Note: the PDK is modified. The flow below ran on IHP SG13G2 with a modified .lib file, in which the cells' delays, pin capacitances and power were randomly rescaled. The results are therefore not those of the original IHP SG13G2. The other PDK files (.lef, .gds, wire RC) are unchanged.

$ cat src/rtl/riscv_pipe_pkg.sv
// Shared pipeline types for the 64-bit five-stage core: widths, ALU op codes,
// the decoded control bundle and the write-back bypass select.
package riscv_pipe_pkg;

    localparam int unsigned XLEN     = 64;
    localparam int unsigned REG_AW   = 5;
    localparam int unsigned ALU_OP_W = 4;

    typedef enum logic [ALU_OP_W-1:0] {
        ALU_ADD  = 4'h0,
        ALU_SUB  = 4'h1,
        ALU_AND  = 4'h2,
        ALU_OR   = 4'h3,
        ALU_XOR  = 4'h4,
        ALU_SLL  = 4'h5,
        ALU_SRL  = 4'h6,
        ALU_SRA  = 4'h7,
        ALU_SLT  = 4'h8,
        ALU_SLTU = 4'h9,
        ALU_LUI  = 4'hA
    } alu_op_e;

    typedef struct packed {
        logic [ALU_OP_W-1:0] alu_op;
        logic                alu_src;
        logic                mem_read;
        logic                mem_write;
        logic                reg_write;
        logic                mem_to_reg;
        logic                branch;
    } ctrl_t;

    // Register-file read data, replaced by the write-back value when WB is
    // writing the same non-zero register in the capture cycle.
    function automatic logic [XLEN-1:0] wb_bypass(
        input logic              wb_we,
        input logic [REG_AW-1:0] wb_rd,
        input logic [XLEN-1:0]   wb_data,
        input logic [REG_AW-1:0] rs,
        input logic [XLEN-1:0]   rf_data
    );
        if (wb_we && (wb_rd != '0) && (wb_rd == rs)) begin
            return wb_data;
        end
        return rf_data;
    endfunction

endpackage

$ cat src/rtl/load_use_detect.sv
// Raw load-use hazard term: a load in EX whose destination is read by the
// valid instruction sitting in ID.
module load_use_detect
    import riscv_pipe_pkg::*;
(
    input  logic              ex_valid_i,
    input  logic              ex_mem_read_i,
    input  logic [REG_AW-1:0] ex_rd_i,
    input  logic              id_valid_i,
    input  logic              id_uses_rs1_i,
    input  logic              id_uses_rs2_i,
    input  logic [REG_AW-1:0] id_rs1_i,
    input  logic [REG_AW-1:0] id_rs2_i,
    output logic              load_use_c_o
);

    logic rs1_hit_c;
    logic rs2_hit_c;

    assign rs1_hit_c = id_uses_rs1_i && (id_rs1_i == ex_rd_i);
    assign rs2_hit_c = id_uses_rs2_i && (id_rs2_i == ex_rd_i);

    // x0 is hardwired to zero, so a load to x0 never creates a dependency.
    assign load_use_c_o = ex_valid_i && ex_mem_read_i && (ex_rd_i != '0)
                       && id_valid_i && (rs1_hit_c || rs2_hit_c);

endmodule

$ cat src/rtl/id_ex_stage_reg.sv
// ID/EX pipeline register with load-use bubble insertion, flush and WB bypass.
// Optional perf counters are enabled by defining ID_EX_PERF_CNT_EN.
module id_ex_stage_reg
    import riscv_pipe_pkg::*;
(
    input  logic              clk,
    input  logic              rst_n,
    input  logic              id_valid,
    input  logic [XLEN-1:0]   id_pc,
    input  logic [XLEN-1:0]   id_rs1_data,
    input  logic [XLEN-1:0]   id_rs2_data,
    input  logic [XLEN-1:0]   id_imm,
    input  logic [REG_AW-1:0] id_rs1,
    input  logic [REG_AW-1:0] id_rs2,
    input  logic [REG_AW-1:0] id_rd,
    input  logic              id_uses_rs1,
    input  logic              id_uses_rs2,
    input  ctrl_t             id_ctrl,
    input  logic              wb_reg_write,
    input  logic [REG_AW-1:0] wb_rd,
    input  logic [XLEN-1:0]   wb_data,
    input  logic              flush,
    input  logic              mem_stall,
    output logic              hazard_stall,
    output logic              ex_valid,
    output logic [XLEN-1:0]   ex_pc,
    output logic [XLEN-1:0]   ex_rs1_data,
    output logic [XLEN-1:0]   ex_rs2_data,
    output logic [XLEN-1:0]   ex_imm,
    output logic [REG_AW-1:0] ex_rs1,
    output logic [REG_AW-1:0] ex_rs2,
    output logic [REG_AW-1:0] ex_rd,
    output ctrl_t             ex_ctrl
`ifdef ID_EX_PERF_CNT_EN
    ,
    output logic [31:0]       perf_bubble_cnt,
    output logic [31:0]       perf_flush_cnt
`endif
);

    logic              valid_q,    valid_d;
    logic [XLEN-1:0]   pc_q,       pc_d;
    logic [XLEN-1:0]   rs1_data_q, rs1_data_d;
    logic [XLEN-1:0]   rs2_data_q, rs2_data_d;
    logic [XLEN-1:0]   imm_q,      imm_d;
    logic [REG_AW-1:0] rs1_q,      rs1_d;
    logic [REG_AW-1:0] rs2_q,      rs2_d;
    logic [REG_AW-1:0] rd_q,       rd_d;
    ctrl_t             ctrl_q,     ctrl_d;

    logic load_use_c;
    logic bubble_c;

    load_use_detect u_load_use_detect (
        .ex_valid_i    (valid_q),
        .ex_mem_read_i (ctrl_q.mem_read),
        .ex_rd_i       (rd_q),
        .id_valid_i    (id_valid),
        .id_uses_rs1_i (id_uses_rs1),
        .id_uses_rs2_i (id_uses_rs2),
        .id_rs1_i      (id_rs1),
        .id_rs2_i      (id_rs2),
        .load_use_c_o  (load_use_c)
    );

    // A flushed instruction is dead, so it must not stall the front end.
    assign hazard_stall = load_use_c && !flush;
    assign bubble_c     = flush || hazard_stall;

    // Next-state: stall holds everything, bubbles kill only valid/ctrl/rd.
    always_comb begin
        valid_d    = valid_q;
        pc_d       = pc_q;
        rs1_data_d = rs1_data_q;
        rs2_data_d = rs2_data_q;
        imm_d      = imm_q;
        rs1_d      = rs1_q;
        rs2_d      = rs2_q;
        rd_d       = rd_q;
        ctrl_d     = ctrl_q;
        if (!mem_stall) begin
            if (bubble_c) begin
                valid_d = 1'b0;
                ctrl_d  = '0;
                rd_d    = '0;
            end else begin
                valid_d    = id_valid;
                pc_d       = id_pc;
                rs1_data_d = wb_bypass(wb_reg_write, wb_rd, wb_data, id_rs1, id_rs1_data);
                rs2_data_d = wb_bypass(wb_reg_write, wb_rd, wb_data, id_rs2, id_rs2_data);
                imm_d      = id_imm;
                rs1_d      = id_rs1;
                rs2_d      = id_rs2;
                rd_d       = id_rd;
                ctrl_d     = id_valid ? id_ctrl : '0;
            end
        end
    end

    always_ff @(posedge clk or negedge rst_n) begin
        if (!rst_n) begin
            valid_q    <= 1'b0;
            pc_q       <= '0;
            rs1_data_q <= '0;
            rs2_data_q <= '0;
            imm_q      <= '0;
            rs1_q      <= '0;
            rs2_q      <= '0;
            rd_q       <= '0;
            ctrl_q     <= '0;
        end else begin
            valid_q    <= valid_d;
            pc_q       <= pc_d;
            rs1_data_q <= rs1_data_d;
            rs2_data_q <= rs2_data_d;
            imm_q      <= imm_d;
            rs1_q      <= rs1_d;
            rs2_q      <= rs2_d;
            rd_q       <= rd_d;
            ctrl_q     <= ctrl_d;
        end
    end

    assign ex_valid    = valid_q;
    assign ex_pc       = pc_q;
    assign ex_rs1_data = rs1_data_q;
    assign ex_rs2_data = rs2_data_q;
    assign ex_imm      = imm_q;
    assign ex_rs1      = rs1_q;
    assign ex_rs2      = rs2_q;
    assign ex_rd       = rd_q;
    assign ex_ctrl     = ctrl_q;

`ifdef ID_EX_PERF_CNT_EN
    logic [31:0] bubble_cnt_q, bubble_cnt_d;
    logic [31:0] flush_cnt_q,  flush_cnt_d;

    // Saturating event counters; a frozen stage records nothing.
    always_comb begin
        bubble_cnt_d = bubble_cnt_q;
        flush_cnt_d  = flush_cnt_q;
        if (!mem_stall && hazard_stall && (bubble_cnt_q != 32'hFFFF_FFFF)) begin
            bubble_cnt_d = bubble_cnt_q + 32'd1;
        end
        if (!mem_stall && flush && (flush_cnt_q != 32'hFFFF_FFFF)) begin
            flush_cnt_d = flush_cnt_q + 32'd1;
        end
    end

    always_ff @(posedge clk or negedge rst_n) begin
        if (!rst_n) begin
            bubble_cnt_q <= '0;
            flush_cnt_q  <= '0;
        end else begin
            bubble_cnt_q <= bubble_cnt_d;
            flush_cnt_q  <= flush_cnt_d;
        end
    end

    assign perf_bubble_cnt = bubble_cnt_q;
    assign perf_flush_cnt  = flush_cnt_q;
`endif

endmodule

$ cat config.mk
export PLATFORM = ihp-sg13g2
export DESIGN_NAME = id_ex_stage_reg
export DESIGN_NICKNAME = d
export VERILOG_FILES = /design/src/rtl/riscv_pipe_pkg.sv /design/src/rtl/load_use_detect.sv /design/src/rtl/id_ex_stage_reg.sv
export SDC_FILE = /design/constraint.sdc
export NUM_CORES = 1
export LEC_CHECK = 0
export ABC_CLOCK_PERIOD_IN_PS = 2550
export BUFFER_PORTS_ARGS = -buffer_cell sg13g2_buf_2
export CAP_MARGIN = 25
export CORE_ASPECT_RATIO = 0.5
export CORE_UTILIZATION = 44
export CTS_CLUSTER_DIAMETER = 50
export CTS_CLUSTER_SIZE = 6
export DETAILED_ROUTE_END_ITERATION = 7
export GPL_TIMING_DRIVEN = 0
export LIB_FILES = /design/modified/sg13g2_stdcell_typ_1p20V_25C.lib
export PLACE_DENSITY = 0.81
export SKIP_LAST_GASP = 1
export SLEW_MARGIN = 20
export SYNTH_ARGS = -nofsm -noshare
export SYNTH_HDL_FRONTEND = slang
export SYNTH_SLANG_ARGS = --single-unit
$ cat constraint.sdc
create_clock -name clk -period 2.55 [get_ports clk]
set_input_delay 0.6375 -clock clk [delete_from_list [all_inputs] [get_ports clk]]
set_output_delay 0.6375 -clock clk [all_outputs]
set_load 0.03 [all_outputs]
$ cat ihp-sg13g2_excerpts/config.mk
# Excerpt of ihp-sg13g2/config.mk
# The design's config.mk overrides what is set with ?=.
export DONT_USE_CELLS += \
sg13g2_lgcp_1 \
sg13g2_sighold \
sg13g2_slgcp_1 \
sg13g2_dfrbp_2
export IO_PLACER_V ?= Metal2
export IO_PLACER_H ?= Metal3
export CORE_MARGIN ?= 17.5
export PLACE_DENSITY ?= 0.65
export MIN_ROUTING_LAYER    ?= Metal2
export MAX_ROUTING_LAYER    ?= Metal5
$ cat ihp-sg13g2_excerpts/tech.lef
# Excerpt of ihp-sg13g2/lef/sg13g2_tech.lef
LAYER Metal2
  TYPE ROUTING ;
  DIRECTION VERTICAL ;
  PITCH 0.48 ;
  WIDTH 0.20 ;
END Metal2
LAYER Metal3
  TYPE ROUTING ;
  DIRECTION HORIZONTAL ;
  PITCH 0.42 ;
  WIDTH 0.20 ;
END Metal3
LAYER Metal4
  TYPE ROUTING ;
  DIRECTION VERTICAL ;
  PITCH 0.48 ;
  WIDTH 0.20 ;
END Metal4
LAYER Metal5
  TYPE ROUTING ;
  DIRECTION HORIZONTAL ;
  PITCH 0.42 ;
  WIDTH 0.20 ;
END Metal5
# Excerpt of ihp-sg13g2/lef/sg13g2_stdcell.lef
SITE CoreSite
  CLASS CORE ;
  SIZE 0.48 BY 3.78 ;
END CoreSite
$ cat ihp-sg13g2_excerpts/setRC.tcl
# Excerpt of ihp-sg13g2/setRC.tcl
# kohm/um and pF/um, for estimates until the routed wires are extracted.
set_layer_rc -layer Metal2 -resistance 2.53519E-03 -capacitance 1.69121E-04
set_layer_rc -layer Metal3 -resistance 1.54329E-03 -capacitance 1.82832E-04
set_layer_rc -layer Metal4 -resistance 6.31424E-04 -capacitance 1.66454E-04
set_layer_rc -layer Metal5 -resistance 6.84051E-04 -capacitance 8.57431E-05
set_wire_rc -signal -resistance 2.07259E-03 -capacitance 1.73072E-04
set_wire_rc -clock -resistance 2.48603E-03 -capacitance 1.44812E-04
$ cat ihp-sg13g2_excerpts/modified/cells.lib
/* Modified .lib (not the original IHP SG13G2 values) */
/* An excerpt, not the whole library; the values are the modified ones that the flow read. Cells:
   for some kinds of gate, the type with the most instances after synthesis of run 1. Some cells of
   the worst setup path after synthesis of run 1 are included. Some of that path's arcs have their
   delay table, with only the index points near the path's slews and loads. Of an arc's conditions,
   only those that set its delay on the path are kept. The other tables are samples, cut to their
   first index points. Everything else is left out. */
/* /design/modified/sg13g2_stdcell_typ_1p20V_25C.lib (modified) */
library (sg13g2_stdcell_typ_1p20V_25C) {
  delay_model : table_lookup;
  capacitive_load_unit (1,pf);
  leakage_power_unit : "1pW";
  time_unit : "1ns";
  voltage_unit : "1V";
  nom_voltage : 1.2;
  power_lut_template (POWER_7x7ds1) {
    variable_1 : input_transition_time;
    variable_2 : total_output_net_capacitance;
  }
  lu_table_template (TIMING_DELAY_7x7ds1) {
    variable_1 : input_net_transition;
    variable_2 : total_output_net_capacitance;
  }
  power_lut_template (passive_POWER_7x1ds1) {
    variable_1 : input_transition_time;
  }
  cell (sg13g2_a22oi_1) {
    area : 10.8486;
    cell_leakage_power : 205.52;
    pin (Y) {
      direction : "output";
      function : "!((A1*A2)+(B1*B2))";
      timing () {
        related_pin : "A1";
        timing_sense : negative_unate;
        timing_type : combinational;
        when : "(A2 * B1)";
        cell_fall (TIMING_DELAY_7x7ds1) {
          index_1 ("0.0966, 0.174");
          index_2 ("0.001, 0.0234");
          values ( \
            "0.102716, 0.245307", \
            "0.13023, 0.295811" \
          );
        }
      }
    }
    pin (A1) {
      direction : "input";
      capacitance : 0.00304154;
    }
    pin (A2) {
      direction : "input";
      capacitance : 0.00303378;
    }
    pin (B1) {
      direction : "input";
      capacitance : 0.00297711;
    }
    pin (B2) {
      direction : "input";
      capacitance : 0.00295508;
    }
  }
  cell (sg13g2_and2_1) {
    area : 9.072;
    cell_leakage_power : 345.401;
    pin (X) {
      direction : "output";
      function : "(A*B)";
      timing () {
        related_pin : "A";
        timing_sense : positive_unate;
        timing_type : combinational;
        cell_rise (TIMING_DELAY_7x7ds1) {
          index_1 ("0.0186, 0.0966");
          index_2 ("0.001, 0.0234");
          values ( \
            "0.109391, 0.222885", \
            "0.162504, 0.277604" \
          );
        }
      }
    }
    pin (A) {
      direction : "input";
      capacitance : 0.00305107;
    }
    pin (B) {
      direction : "input";
      capacitance : 0.00304334;
    }
  }
  cell (sg13g2_buf_16) {
    area : 45.36;
    cell_leakage_power : 2188.92;
    pin (X) {
      direction : "output";
      function : "A";
      internal_power () {
        related_pin : "A";
        rise_power (POWER_7x7ds1) {
          index_1 ("0.0186, 0.0966, 0.174");
          index_2 ("0.001, 0.3744, 0.624");
          values ( \
            "0.0959542, 0.106781, 0.107503", \
            "0.0944454, 0.10196, 0.104454", \
            "0.0959824, 0.100313, 0.10106" \
          );
        }
      }
    }
    pin (A) {
      direction : "input";
      capacitance : 0.0211419;
    }
  }
  cell (sg13g2_buf_4) {
    area : 14.5152;
    pin (X) {
      direction : "output";
      function : "A";
      timing () {
        related_pin : "A";
        timing_sense : positive_unate;
        timing_type : combinational;
        cell_rise (TIMING_DELAY_7x7ds1) {
          index_1 ("0.0966, 0.174");
          index_2 ("0.001, 0.0936, 0.156");
          values ( \
            "0.156461, 0.263202, 0.324074", \
            "0.197476, 0.307654, 0.368292" \
          );
        }
      }
    }
    pin (A) {
      direction : "input";
      capacitance : 0.00459067;
    }
  }
  cell (sg13g2_dfrbpq_1) {
    area : 48.9888;
    cell_leakage_power : 1031.24;
    pin (Q) {
      direction : "output";
      function : "IQ";
      timing () {
        related_pin : "CLK";
        timing_sense : non_unate;
        timing_type : rising_edge;
        cell_rise (TIMING_DELAY_7x7ds1) {
          index_1 ("0.0186, 0.0966, 0.174");
          index_2 ("0.001, 0.0234");
          values ( \
            "0.211021, 0.299101", \
            "0.261742, 0.350598", \
            "0.296395, 0.385088" \
          );
        }
      }
    }
    pin (CLK) {
      direction : "input";
      capacitance : 0.0026035;
      internal_power () {
        rise_power (passive_POWER_7x1ds1) {
          index_1 ("0.0186, 0.0966, 0.174");
          values ( \
            "0.0183377, 0.0176964, 0.0177403" \
          );
        }
      }
    }
    pin (D) {
      direction : "input";
      capacitance : 0.00133444;
    }
    pin (RESET_B) {
      direction : "input";
      capacitance : 0.00478146;
    }
    ff (IQ,IQN) {
      clear : "RESET_B'";
      clocked_on : "CLK";
      next_state : "D";
    }
  }
  cell (sg13g2_inv_1) {
    area : 5.4432;
    cell_leakage_power : 153.098;
    pin (Y) {
      direction : "output";
      function : "!(A)";
      timing () {
        related_pin : "A";
        timing_sense : negative_unate;
        timing_type : combinational;
        cell_rise (TIMING_DELAY_7x7ds1) {
          index_1 ("0.0186, 0.0966");
          index_2 ("0.001, 0.0234, 0.039");
          values ( \
            "0.0337261, 0.139231, 0.210145", \
            "0.0653268, 0.208902, 0.282641" \
          );
        }
      }
    }
    pin (A) {
      direction : "input";
      capacitance : 0.00255203;
    }
  }
  cell (sg13g2_mux2_1) {
    area : 18.144;
    cell_leakage_power : 509.922;
    pin (X) {
      direction : "output";
      function : "(!S*A0)+(S*A1)";
      timing () {
        related_pin : "S";
        timing_sense : negative_unate;
        timing_type : combinational;
        when : "(A0 * !A1)";
        cell_fall (TIMING_DELAY_7x7ds1) {
          index_1 ("0.0186, 0.0966, 0.174");
          index_2 ("0.001, 0.0234, 0.039");
          values ( \
            "0.256423, 0.378665, 0.4455", \
            "0.318185, 0.440294, 0.507355", \
            "0.357542, 0.479433, 0.546769" \
          );
        }
      }
      internal_power () {
        related_pin : "S";
        rise_power (POWER_7x7ds1) {
          index_1 ("0.0186, 0.0966, 0.174");
          index_2 ("0.001, 0.0234");
          values ( \
            "0.0116183, 0.0121054", \
            "0.0115014, 0.0119638", \
            "0.0114614, 0.0118333" \
          );
        }
      }
    }
    pin (A0) {
      direction : "input";
      capacitance : 0.00344788;
    }
    pin (A1) {
      direction : "input";
      capacitance : 0.00357692;
    }
    pin (S) {
      direction : "input";
      capacitance : 0.00626238;
    }
  }
  cell (sg13g2_nand2_1) {
    area : 7.2576;
    cell_leakage_power : 147.867;
    pin (Y) {
      direction : "output";
      function : "!(A*B)";
      timing () {
        related_pin : "A";
        timing_sense : negative_unate;
        timing_type : combinational;
        cell_rise (TIMING_DELAY_7x7ds1) {
          index_1 ("0.0186, 0.0966, 0.174");
          index_2 ("0.001, 0.0234");
          values ( \
            "0.0424827, 0.162429", \
            "0.0817295, 0.242189", \
            "0.101315, 0.305386" \
          );
        }
      }
    }
    pin (A) {
      direction : "input";
      capacitance : 0.0032611;
    }
    pin (B) {
      direction : "input";
      capacitance : 0.00336528;
    }
  }
  cell (sg13g2_nor2_1) {
    area : 7.2576;
    cell_leakage_power : 114.434;
    pin (Y) {
      direction : "output";
      function : "!(A+B)";
    }
    pin (A) {
      direction : "input";
      capacitance : 0.0035576;
    }
    pin (B) {
      direction : "input";
      capacitance : 0.0034153;
    }
  }
  cell (sg13g2_nor4_2) {
    area : 21.7728;
    pin (Y) {
      direction : "output";
      function : "!(A+B+C+D)";
      timing () {
        related_pin : "A";
        timing_sense : negative_unate;
        timing_type : combinational;
        cell_rise (TIMING_DELAY_7x7ds1) {
          index_1 ("0.0966, 0.174, 0.3294");
          index_2 ("0.001, 0.0468, 0.078");
          values ( \
            "0.207723, 0.626422, 0.907686", \
            "0.233037, 0.656114, 0.937697", \
            "0.267424, 0.70828, 0.990785" \
          );
        }
      }
    }
    pin (A) {
      direction : "input";
      capacitance : 0.00673789;
    }
    pin (B) {
      direction : "input";
      capacitance : 0.00668908;
    }
    pin (C) {
      direction : "input";
      capacitance : 0.00663631;
    }
    pin (D) {
      direction : "input";
      capacitance : 0.00647474;
    }
  }
  cell (sg13g2_o21ai_1) {
    area : 9.072;
    cell_leakage_power : 305.202;
    pin (Y) {
      direction : "output";
      function : "!((A1+A2)*B1)";
      timing () {
        related_pin : "A2";
        timing_sense : negative_unate;
        timing_type : combinational;
        cell_rise (TIMING_DELAY_7x7ds1) {
          index_1 ("0.0186, 0.0966, 0.174, 0.3294");
          index_2 ("0.001, 0.0234");
          values ( \
            "0.0853863, 0.315891", \
            "0.12833, 0.367908", \
            "0.158471, 0.418721", \
            "0.201956, 0.513178" \
          );
        }
      }
    }
    pin (A1) {
      direction : "input";
      capacitance : 0.00407958;
    }
    pin (A2) {
      direction : "input";
      capacitance : 0.00404213;
    }
    pin (B1) {
      direction : "input";
      capacitance : 0.00388365;
    }
  }
  cell (sg13g2_xor2_1) {
    area : 14.5152;
    cell_leakage_power : 471.283;
    pin (X) {
      direction : "output";
      function : "(A^B)";
      timing () {
        related_pin : "A";
        timing_sense : positive_unate;
        timing_type : combinational;
        when : "!B";
        cell_fall (TIMING_DELAY_7x7ds1) {
          index_1 ("0.0186, 0.0966");
          index_2 ("0.001, 0.0234");
          values ( \
            "0.160412, 0.273018", \
            "0.213345, 0.327806" \
          );
        }
      }
    }
    pin (A) {
      direction : "input";
      capacitance : 0.00626234;
    }
    pin (B) {
      direction : "input";
      capacitance : 0.00559781;
    }
  }
}
# results with the modified .lib
# == The excerpt's cells in the synthesized netlist of run 1 ==
# synth_cells_by_type
cell,n,total_area_um2
mux2_1,394,7148.7
dfrbpq_1,282,13814.8
buf_16,42,1905.1
nand2_1,26,188.7
o21ai_1,17,154.2
xor2_1,14,203.2
inv_1,8,43.5
buf_4,3,43.5
nor2_1,3,21.8
nor4_2,2,43.5
and2_1,2,18.1
a22oi_1,1,10.8
other types (8),20,244.9
total,814,23841.2

# == Slew, load and delay along the worst setup path after synthesis of run 1 ==
# Ideal clock, no wire load.
# synth_path_start
path_type,input -> register
input_arrival_ns,0.6375
# synth_path_arcs
cell,pins,edges,input_slew_ns,load_pF,arc_delay_ns
xor2_1,A to X,fall to fall,0.0000,0.0068,0.1769
nor4_2,A to Y,fall to rise,0.1879,0.0030,0.2548
a22oi_1,A1 to Y,rise to fall,0.1607,0.0071,0.1698
o21ai_1,A2 to Y,fall to rise,0.1217,0.0048,0.1797
buf_4,A to X,rise to rise,0.1610,0.0645,0.2657
buf_16,A to X,rise to rise,0.1152,0.2150,0.1985
buf_16,A to X,rise to rise,0.0961,0.0632,0.1472
mux2_1,S to X,rise to fall,0.0456,0.0013,0.2797
# synth_path_end
arrival_ns,2.3099
required_time_ns,2.3696
path_slack_ns,0.0597

# results with the modified .lib
==> results of run 1 <==
## logic make-up (layout without fill, tap and decap cells)
logic type	after synthesis	after routing
AND/OR/NAND/NOR	41	41
buffers and inverters	58	891
XOR/XNOR	20	20
AO/OA/AOI/OAI	19	19
multiplexers	394	394
flip-flops	282	282
## per-stage QoR
stage	setup WS, ns	utilization, %	hold slack, ns	instance area [sq um]	cells
after floorplan	0.0597	-	0.423	23800	814
after global routing	-0.121	64.9	0.432	34700	1647
final	-0.0527	64.9	0.460	34700	1647
after CTS	-0.0835	63.7	0.433	34000	1632
after global placement	-3.08	55.5	0.442	29600	1453
after detailed placement	-1.95	56.7	0.446	30300	1547
## per-layer routing
metal | vias to the layer above | share of wire, % | GRT usage (%) | routed length [um]
Metal1 | 4819 | - | - | -
Metal2 | 5289 | 60 | 36.5 | 46200
Metal3 | 444 | 34 | 16.8 | 26000
Metal4 | 4 | 5.5 | 0.744 | 4180
Metal5 | - | 0.016 | 0 | 12
## cell usage in the layout, fill, tap and decap left out
cell type and n:
buf_8 21, nand4_1 3, xor2_1 14, buf_1 78, and2_1 2, buf_4 15
nand2_1 26, nand2b_1 1, a21oi_1 1, o21ai_1 17, mux2_1 394, dfrbpq_1 277
nor2_1 2, nor4_2 3, a22oi_1 1, xnor2_1 6, dfrbpq_2 5, nor4_1 1
inv_4 1, inv_1 8, buf_16 126, buf_2 642, nor2_2 1, nor3_2 2
## flip-flops by register name, summed over array words and instances (netlist names)
signal,flops
ex_imm,64
ex_pc,64
ex_rs1_data,64
ex_rs2_data,64
ex_ctrl,10
ex_rd,5
ex_rs1,5
ex_rs2,5
ex_valid,1
## worst register-to-register path, delay by kind of cell, from the launching register on
family                 cells  stage delay [ns]
multiplexers               1             0.32
AO/OA/AOI/OAI              2             0.42
XOR/XNOR                   1             0.23
AND/OR/NAND/NOR            1             0.26
flip-flops                 1             0.27
buffers and inverters      5             0.88
## power by group
| part | internal, uW | switching, uW |
|---|---|---|
| sequential | 11100 | 315 |
| combinational | 1430 | 1300 |
| clock | 4250 | 1630 |
## synthesized netlist by cell type
cell type  instances
and2_1             2
mux2_1           394
nand2b_1           1
a22oi_1            1
nor4_1             2
nor3_2             2
buf_8              1
inv_1              8
xor2_1            14
a21oi_1            1
nor2_1             3
dfrbpq_1         282
nand2_1           26
nand4_1            3
buf_16            42
o21ai_1           17
buf_4              3
nor4_2             2
buf_1              4
xnor2_1            6
## worst paths after layout
| path | slack (ns) | from | endpoint | cells after the start |
|---|---|---|---|---|
| max reg2reg | 0 | ex_rd[2] | ex_imm[12] | 10 |
| min reg2reg | 0.46 | ex_ctrl[5] | ex_ctrl[5] | 2 |
| min | 0.46 | ex_ctrl[5] | ex_ctrl[5] | 2 |
| min in group asynchronous | 0.90 | rst_n | ex_imm[5] | 2 |
| max in group asynchronous | 0.39 | rst_n | ex_imm[9] | 5 |
| max | -0.05 | id_rs1[2] | ex_imm[12] | 11 |
## layout make-up
cell class / count / area, sq um
flip-flops and latches: 282 / 13800
repair buffers: 775 / 8350
multi-input cells: 474 / 8000
clock buffers: 60 / 2610
plain buffers: 47 / 1870
inverters: 8 / 43.5
fillers: 2289 / 18800
clock inverters: 1 / 10.9
## repair_timing
action	CTS	global route
gates resized for setup	131	51
setup buffers	25	18
pin swaps	14	13
setup endpoints to repair	262	240
==> flow_metrics.py, run 1 <==
metrics = {
    "timing": {
        "worst_pin_slew_ns": 0.345,
        "fmax_mhz": 384,
        "min_period_ns": 2.60,
        "min_period_over_period_pct": 102,
        "drv_fanout": 0,
        "skew_ns": 0.00870,
        "slew_headroom_pct": 86.2,
        "setup_ws_ns": -0.0527,
        "setup_viol": 60,
        "fin_setup_tns_ns": -1.11,
        "hold_viol_final": 0,
        "maxSlewViolCount": 0,
        "rsz0062_at_grt": "true",
    },
    "synth": {
        "yosys-top-cells-area": "dfrbpq_1, mux2_1, buf_16, xor2_1, nand2_1",
        "synth_comb_area_leader": "multiplexers",
        "synth-xor-area-share_pct": 1.22,
        "synth-simple-area-share_pct": 1.54,
        "yosysSeqAreaShare_pct": 57.9,
        "synthMuxAreaShare_pct": 30.0,
        "yosysWarnings": 1,
        "ys_ff_latch": 282,
        "yosysTopAreaCell": "dfrbpq_1",
        "synthCells": 814,
        "syn-num-nets": 1172,
        "syn_avg_cell_area_sq_um": 29.3,
        "synth_area_sq_mm": 0.0238,
        "synth_compound_area_share_pct": 0.730,
        "synth_cell_types": 20,
        "synth_top_cell_area_share_pct": 57.9,
    },
    "drt": {
        "dr.pass1.iters": 5,
        "totalWireLength_um": 76500,
        "drtIter0Drc": 811,
        "ant_nets": 0,
        "wire_per_inst_um": 46.4,
        "drc_errors": 0,
        "viasPerCell": 6.41,
        "vias": 10600,
    },
    "power": {
        "p_per_area_mw_per_mm2": 577,
        "p_total_uw": 20000,
        "ir_worst_vdd_v": 0.00696,
        "p_leak_uw": 2.74,
    },
    "global_route": {
        "grt_pass1_vias": 10700,
        "antenna_found_initial": 0,
        "grt_max_degree": 11,
        "track_usage_pct": 12.9,
        "overflow": 0,
        "grt_pass1_wl_um": 101000,
    },
    "run": {
        "maxCapViolCount": 0,
    },
    "final_layout": {
        "nNetsFinal": 2003,
        "drive_above_1_share_pct": 49.5,
        "syn2layout_area_growth_pct": 45.5,
        "num_antenna_cells": 0,
    },
    "outcome": {
        "violations": "setup timing",
        "status": "complete, but fails checks",
    },
    "cts": {
        "clkSinkCount": 282,
        "holdBufCountCts": 0,
        "path_clk_slew_ns": 0.04,
        "root_buffer": "buf_16",
        "clockBufferDepth": 3,
        "cts_buffers": 57,
        "htreeDepth": 3,
        "clk_latency_ns": 0.44,
        "tritoncts": "built",
    },
    "die": {
        "num_tap_cells": 0,
        "die_w_um": 364,
        "initial_core_util_pct": 44.6,
        "core_area_sq_mm": 0.0534,
        "io_pins": 641,
        "rows": 43,
        "dieHeight_um": 200,
        "dieArea_sq_mm": 0.0727,
    },
    "worst_setup_path": {
        "critPathBufInv": 6,
        "critPathArrivalTime_ns": 2.87,
        "cp_top_family": "buffers and inverters",
        "cp.required_ns": 2.81,
        "cpPeakStageDelay_ns": 0.32,
        "slowest_stage": "mux2_1",
        "path_max_fanout": 8,
        "path_cells": "buf_2, xor2_1, nor4_2, a22oi_1, o21ai_1, buf_4, buf_8, buf_16, buf_16, buf_2, mux2_1",
        "critPathCaptureType": "register",
        "start_kind": "input pin",
        "worstSetupPathType": "input pin to register",
    },
    "placed_design": {
        "gp_congestion": 0.566,
        "port_buffers": 639,
        "hpwl_um": 62200,
    },
    "min_path": {
        "hold_class": "register to register",
    },
}
No activity file was read; power rests on OpenSTA's default activity.
==> run 2, diff against run 1 <==
--- a/config.mk
+++ b/config.mk
@@ -16,6 +16,7 @@
 export GPL_TIMING_DRIVEN = 0
 export LIB_FILES = /design/modified/sg13g2_stdcell_typ_1p20V_25C.lib
 export PLACE_DENSITY = 0.81
+export REMOVE_ABC_BUFFERS = 1
 export SKIP_LAST_GASP = 1
 export SLEW_MARGIN = 20
 export SYNTH_ARGS = -nofsm -noshare
# results with the modified .lib
==> run 2 against run 1 <==
The run still ends with setup timing unresolved; via count is 1.8% lower; design area down 2.2%; utilization shrank 1.4 points; non-clock buffer count fell by 17; critical path depth increased by 1; worst hold slack gained 0.0046 ns; maximum frequency shrank 2.6%; sequential power about the same; sequential cell count unchanged; clock power is 13% higher; critical path type unchanged; largest power group unchanged.
==> flow_metrics.py, run 2 (synthesized netlist as in run 1, its figures left out) <==
metrics = {
    "cts": {
        "cts_buffers": 58,
        "tritoncts": "built",
        "clockBufferDepth": 3,
        "path_clk_slew_ns": 0.03,
        "root_buffer": "buf_16",
        "htreeDepth": 3,
        "holdBufCountCts": 0,
        "clkSinkCount": 282,
        "clk_latency_ns": 0.45,
    },
    "timing": {
        "drv_fanout": 0,
        "worst_pin_slew_ns": 0.369,
        "setup_viol": 68,
        "fmax_mhz": 374,
        "hold_viol_final": 0,
        "rsz0062_at_grt": "true",
        "min_period_ns": 2.67,
        "slew_headroom_pct": 85.3,
        "whs_ns": 0.464,
        "skew_ns": 0.00598,
        "maxSlewViolCount": 0,
        "min_period_over_period_pct": 105,
        "setup_ws_ns": -0.123,
    },
    "final_layout": {
        "fin_util_pct": 63.5,
        "final_common_cell": "buf_2",
        "syn2layout_area_growth_pct": 42.4,
        "nNetsFinal": 1987,
        "stdcell_count": 1638,
        "fill_cells": 2362,
        "num_antenna_cells": 0,
        "final_cell_mix": "buf_2, mux2_1, dfrbpq_1, buf_16, buf_1",
        "drive_above_1_share_pct": 49.3,
    },
    "drt": {
        "ant_nets": 0,
        "drc_errors": 0,
        "wire_per_inst_um": 46.0,
        "dr.pass1.iters": 5,
        "drtIter0Drc": 663,
        "totalWireLength_um": 75400,
        "vias": 10400,
        "viasPerCell": 6.33,
    },
    "global_route": {
        "grt_pass1_wl_um": 96800,
        "grt_pass1_vias": 10200,
        "grt_max_degree": 9,
        "antenna_found_initial": 0,
        "overflow": 0,
        "track_usage_pct": 12.4,
    },
    "worst_setup_path": {
        "worstSetupPathType": "input pin to register",
        "worstReg2RegStart": "ex_rd[4]",
        "critPathArrivalTime_ns": 2.92,
        "ff2ff_setup_slack_ns": -0.10,
        "cpPeakStageDelay_ns": 0.35,
        "setup.worst_path.end": "ex_rs1_data[61]",
        "path_max_fanout": 8,
        "cp.required_ns": 2.80,
        "startpoint": "id_valid",
        "crit_top_cell": "buf_16",
        "start_kind": "input pin",
        "critPathCaptureType": "register",
        "slowest_stage": "mux2_1",
        "reg2reg_to": "ex_rs1_data[61]",
        "rr_worst_depth": 10,
        "path_cells": "buf_2, buf_8, inv_1, nor2_2, nand4_1, o21ai_1, buf_8, buf_16, buf_16, buf_16, buf_16, mux2_1",
    },
    "power": {
        "p_total_uw": 20700,
        "p_switching_uw": 3320,
        "p_clk_share_pct": 32.2,
        "p_per_area_mw_per_mm2": 608,
        "internal_power_uw": 17300,
        "sw_frac_of_total_pct": 16.1,
        "p_leak_uw": 2.79,
        "p_comb_share_pct": 12.8,
        "ir_worst_vdd_v": 0.00932,
        "pwr-share-seq_pct": 55.1,
    },
    "placed_design": {
        "hpwl_um": 59700,
        "post-place-cells": 1528,
        "port_buffers": 640,
        "gp_congestion": 0.479,
    },
    "min_path": {
        "hold_depth": 2,
        "hold_class": "register to register",
    },
    "die": {
        "dieHeight_um": 200,
        "io_pins": 641,
        "dieArea_sq_mm": 0.0727,
        "num_tap_cells": 0,
        "initial_core_util_pct": 44.6,
        "die_w_um": 364,
        "core_area_sq_mm": 0.0534,
        "rows": 43,
    },
    "outcome": {
        "violations": "setup timing",
        "status": "complete, but fails checks",
    },
    "run": {
        "maxCapViolCount": 0,
    },
}
## run 2: cell count changes in the layout (fill, tap and decap cells not counted), sizes merged
cell and change:
buf -9
## run 2: what timing repair did
item | CTS | global route
pin swaps | 10 | 9
setup buffers | 11 | 37
setup endpoints to repair | 306 | 232
resized for setup | 173 | 90
## run 2: layout make-up
class | instances | area (sq um) | area share, %
clock buffers | 68 | 3000 | 8.85
clock inverters | 1 | 10.9 | 0.0321
multi-input cells | 474 | 8010 | 23.6
flip-flops and latches | 282 | 13800 | 40.7
inverters | 8 | 43.5 | 0.128
repair buffers | 805 | 9060 | 26.7
## run 2: how the worst min path moves through the flow
stage                     slack [ns]        from         end
after CTS                       0.41    id_rd[3]    ex_rd[3]
after detailed placement        0.45  ex_ctrl[9]  ex_ctrl[9]
after global placement          0.44  ex_ctrl[5]  ex_ctrl[5]
after global routing            0.43    id_rd[0]    ex_rd[0]
final                           0.46  ex_ctrl[9]  ex_ctrl[9]
after floorplan                 0.55  ex_ctrl[4]  ex_ctrl[4]
## run 2: critical path, delay by kind of cell
kind            cells  cell delay [ns]
buf+inv             8             1.18
compound gates      1             0.34
mux                 1             0.35
simple gates        2             0.42
## run 2: routing by layer
metal / vias up / routed length, um / GRT usage (%)
Metal5: - / 49 / 0
Metal4: 2 / 3500 / 0.488
Metal3: 349 / 25000 / 15.9
Metal2: 5219 / 46800 / 35.6
Metal1: 4793 / - / -
## run 2: stage by stage
stage	instance area, sq um	TNS (ns)	setup slack [ns]
after floorplan	21800	-5699.88	-20.34
after global placement	27600	-8543.51	-27.54
after detailed placement	28500	-407.54	-2.03
after CTS	32400	-2.97	-0.137
after global routing	33900	-20.88	-0.261
final	33900	-2.03	-0.123
## run 2: power groups by stage
stage	clock network [uW]	logic (uW)	registers [uW]
6_report	6640	2640	11400
5_1_grt	6810	2720	11400
4_1_cts	6620	2480	11400
3_5_place_dp	0	2390	11400
3_3_place_gp	0	4520	11700
2_1_floorplan	0	2290	12000
==> run 3, diff against run 2 <==
--- a/config.mk
+++ b/config.mk
@@ -5,17 +5,17 @@
 export SDC_FILE = /design/constraint.sdc
 export NUM_CORES = 1
 export LEC_CHECK = 0
-export ABC_CLOCK_PERIOD_IN_PS = 2550
+export ABC_CLOCK_PERIOD_IN_PS = 2700
 export BUFFER_PORTS_ARGS = -buffer_cell sg13g2_buf_2
 export CAP_MARGIN = 25
 export CORE_ASPECT_RATIO = 0.5
-export CORE_UTILIZATION = 44
+export CORE_UTILIZATION = 49
 export CTS_CLUSTER_DIAMETER = 50
 export CTS_CLUSTER_SIZE = 6
 export DETAILED_ROUTE_END_ITERATION = 7
 export GPL_TIMING_DRIVEN = 0
 export LIB_FILES = /design/modified/sg13g2_stdcell_typ_1p20V_25C.lib
-export PLACE_DENSITY = 0.81
+export PLACE_DENSITY = 0.85
 export REMOVE_ABC_BUFFERS = 1
 export SKIP_LAST_GASP = 1
 export SLEW_MARGIN = 20
==> constraint.sdc (replaced) <==
create_clock -name clk -period 2.7 [get_ports clk]
set_input_delay 0.675 -clock clk [delete_from_list [all_inputs] [get_ports clk]]
set_output_delay 0.675 -clock clk [all_outputs]
set_load 0.03 [all_outputs]
# results with the modified .lib
==> run 3 against run 2 <==
The run still ends with setup timing unresolved; clock skew increased by 0.0020 ns; worst setup slack gained 0.048 ns; non-clock buffer count decreased by 33; die area shrank 8.9%; combinational power down 11%; total power shrank 9.8%; critical path depth down 2; design area down 5.2%; sequential power fell by 6%; critical path type unchanged; largest power group unchanged.
==> flow_metrics.py, run 3 (synthesized netlist as in run 1, its figures left out) <==
metrics = {
    "global_route": {
        "grt_max_degree": 9,
        "track_usage_pct": 13.6,
        "grt_pass1_wl_um": 98100,
        "antenna_found_initial": 0,
        "overflow": 0,
        "grt_pass1_vias": 10200,
    },
    "power": {
        "p_per_area_mw_per_mm2": 579,
        "p_total_uw": 18600,
        "p_leak_uw": 2.23,
        "ir_worst_vdd_v": 0.00983,
    },
    "placed_design": {
        "hpwl_um": 59800,
        "post-place-cells": 1529,
        "port_buffers": 640,
        "dp_slack_ns": -1.97,
        "gp_congestion": 0.579,
    },
    "timing": {
        "hold_viol_final": 0,
        "maxSlewViolCount": 0,
        "slew_headroom_pct": 83.4,
        "drv_fanout": 0,
        "rsz0062_at_grt": "true",
        "setup_ws_ns": -0.0754,
        "fmax_mhz": 360,
        "min_period_over_period_pct": 103,
        "whs_ns": 0.461,
        "min_period_ns": 2.78,
        "setup_viol": 87,
        "skew_ns": 0.00801,
        "worst_pin_slew_ns": 0.417,
    },
    "drt": {
        "totalWireLength_um": 72600,
        "drc_errors": 0,
        "viasPerCell": 6.34,
        "ant_nets": 0,
        "drtIter0Drc": 708,
        "wire_per_inst_um": 45.5,
        "dr.pass1.iters": 4,
        "vias": 10100,
    },
    "die": {
        "dieArea_sq_mm": 0.0663,
        "core_area_sq_mm": 0.0471,
        "num_tap_cells": 0,
        "die_w_um": 347,
        "rows": 40,
        "initial_core_util_pct": 50.6,
        "io_pins": 641,
        "dieHeight_um": 191,
    },
    "worst_setup_path": {
        "path_cells": "buf_2, xor2_1, nor4_2, a22oi_1, o21ai_1, buf_4, buf_4, buf_4, buf_4, mux2_1",
        "worstSetupPathType": "input pin to register",
        "cp_top_family": "buffers and inverters",
        "critPathArrivalTime_ns": 3.03,
        "critPathCaptureType": "register",
        "start_kind": "input pin",
        "slowest_stage": "mux2_1",
        "cp.required_ns": 2.95,
        "crit_cells": 10,
        "rr_worst_depth": 9,
        "critPathBufInv": 5,
        "cpPeakStageDelay_ns": 0.34,
        "path_max_fanout": 6,
        "crit_top_cell": "buf_4",
    },
    "min_path": {
        "hold_depth": 2,
        "hold_class": "register to register",
    },
    "final_layout": {
        "stdcell_count": 1596,
        "drive_above_1_share_pct": 49.6,
        "fin_util_pct": 68.3,
        "syn2layout_area_growth_pct": 35.0,
        "num_antenna_cells": 0,
        "final_common_cell": "buf_2",
        "fill_cells": 1963,
        "nNetsFinal": 1953,
        "final_cell_mix": "buf_2, mux2_1, dfrbpq_1, buf_16, buf_1",
    },
    "cts": {
        "root_buffer": "buf_16",
        "clk_latency_ns": 0.44,
        "clkSinkCount": 282,
        "htreeDepth": 3,
        "holdBufCountCts": 0,
        "cts_buffers": 57,
        "clockBufferDepth": 3,
        "path_clk_slew_ns": 0.03,
        "tritoncts": "built",
    },
    "outcome": {
        "violations": "setup timing",
        "status": "complete, but fails checks",
    },
    "run": {
        "maxCapViolCount": 0,
    },
}
## run 3: changes by cell type in the layout (fill, tap and decap cells not counted), moves of 2 or more
cell	previous run	this run
buf_16	105	62
buf_1	79	58
mux2_2	1	5
inv_2	0	2
buf_4	10	31
mux2_1	393	389
## run 3: layout make-up
class / instances / area, sq um / area share (%)
Clock buffer: 58 / 2590 / 8.06
Inverter: 8 / 45.4 / 0.141
Multi-Input combinational cell: 474 / 8010 / 24.9
Timing Repair Buffer: 772 / 7690 / 23.9
Sequential cell: 282 / 13800 / 43.0
Clock inverter: 2 / 18.1 / 0.0564
## run 3: path summary, 6_finish.rpt
kind                       startpoint         endpoint  slack (ns)
min in group asynchronous       rst_n  ex_rs2_data[40]        1.13
max reg2reg                  ex_rd[4]        ex_imm[8]       -0.04
min reg2reg                ex_ctrl[1]       ex_ctrl[1]        0.46
max in group asynchronous       rst_n        ex_imm[4]        0.12
max                         id_rs2[4]        ex_imm[8]       -0.08
min                        ex_ctrl[1]       ex_ctrl[1]        0.46
## run 3: stage by stage
step | setup TNS [ns] | cell area (sq um)
global route | -13.94 | 32200
CTS | -3.39 | 31700
finish | -2.51 | 32200
global placement | -7963.08 | 27600
detailed placement | -368.37 | 28600
floorplan | -5668.15 | 21800
## run 3: timing repair
item / 4_1_cts / 5_1_grt
setup buffers: 5 / 5
pin swaps: 5 / 10
setup endpoints to repair: 283 / 228
gates resized for setup: 139 / 59
## run 3: report_power, final
group          total, uW  internal (uW)  switching [uW]
clock               5520           4010            1520
sequential         10700          10500             272
combinational       2360           1180            1180
## run 3: worst reg2reg max path, delay by kind of cell (launching register included)
family | cells | stage delay (ns)
AOI/OAI and AO/OA | 2 | 0.47
buffers and inverters | 4 | 0.89
muxes | 1 | 0.34
xor gates and xnor gates | 1 | 0.26
and+or+nand+nor | 1 | 0.30
DFF | 1 | 0.30
## run 3: layer usage
layer	vias to the layer above	track usage, %	routed length, um
Metal3	354	16.8	24200
Metal4	11	0.477	2850
Metal5	-	0	115
Metal1	4719	-	-
Metal2	5028	40.0	45400
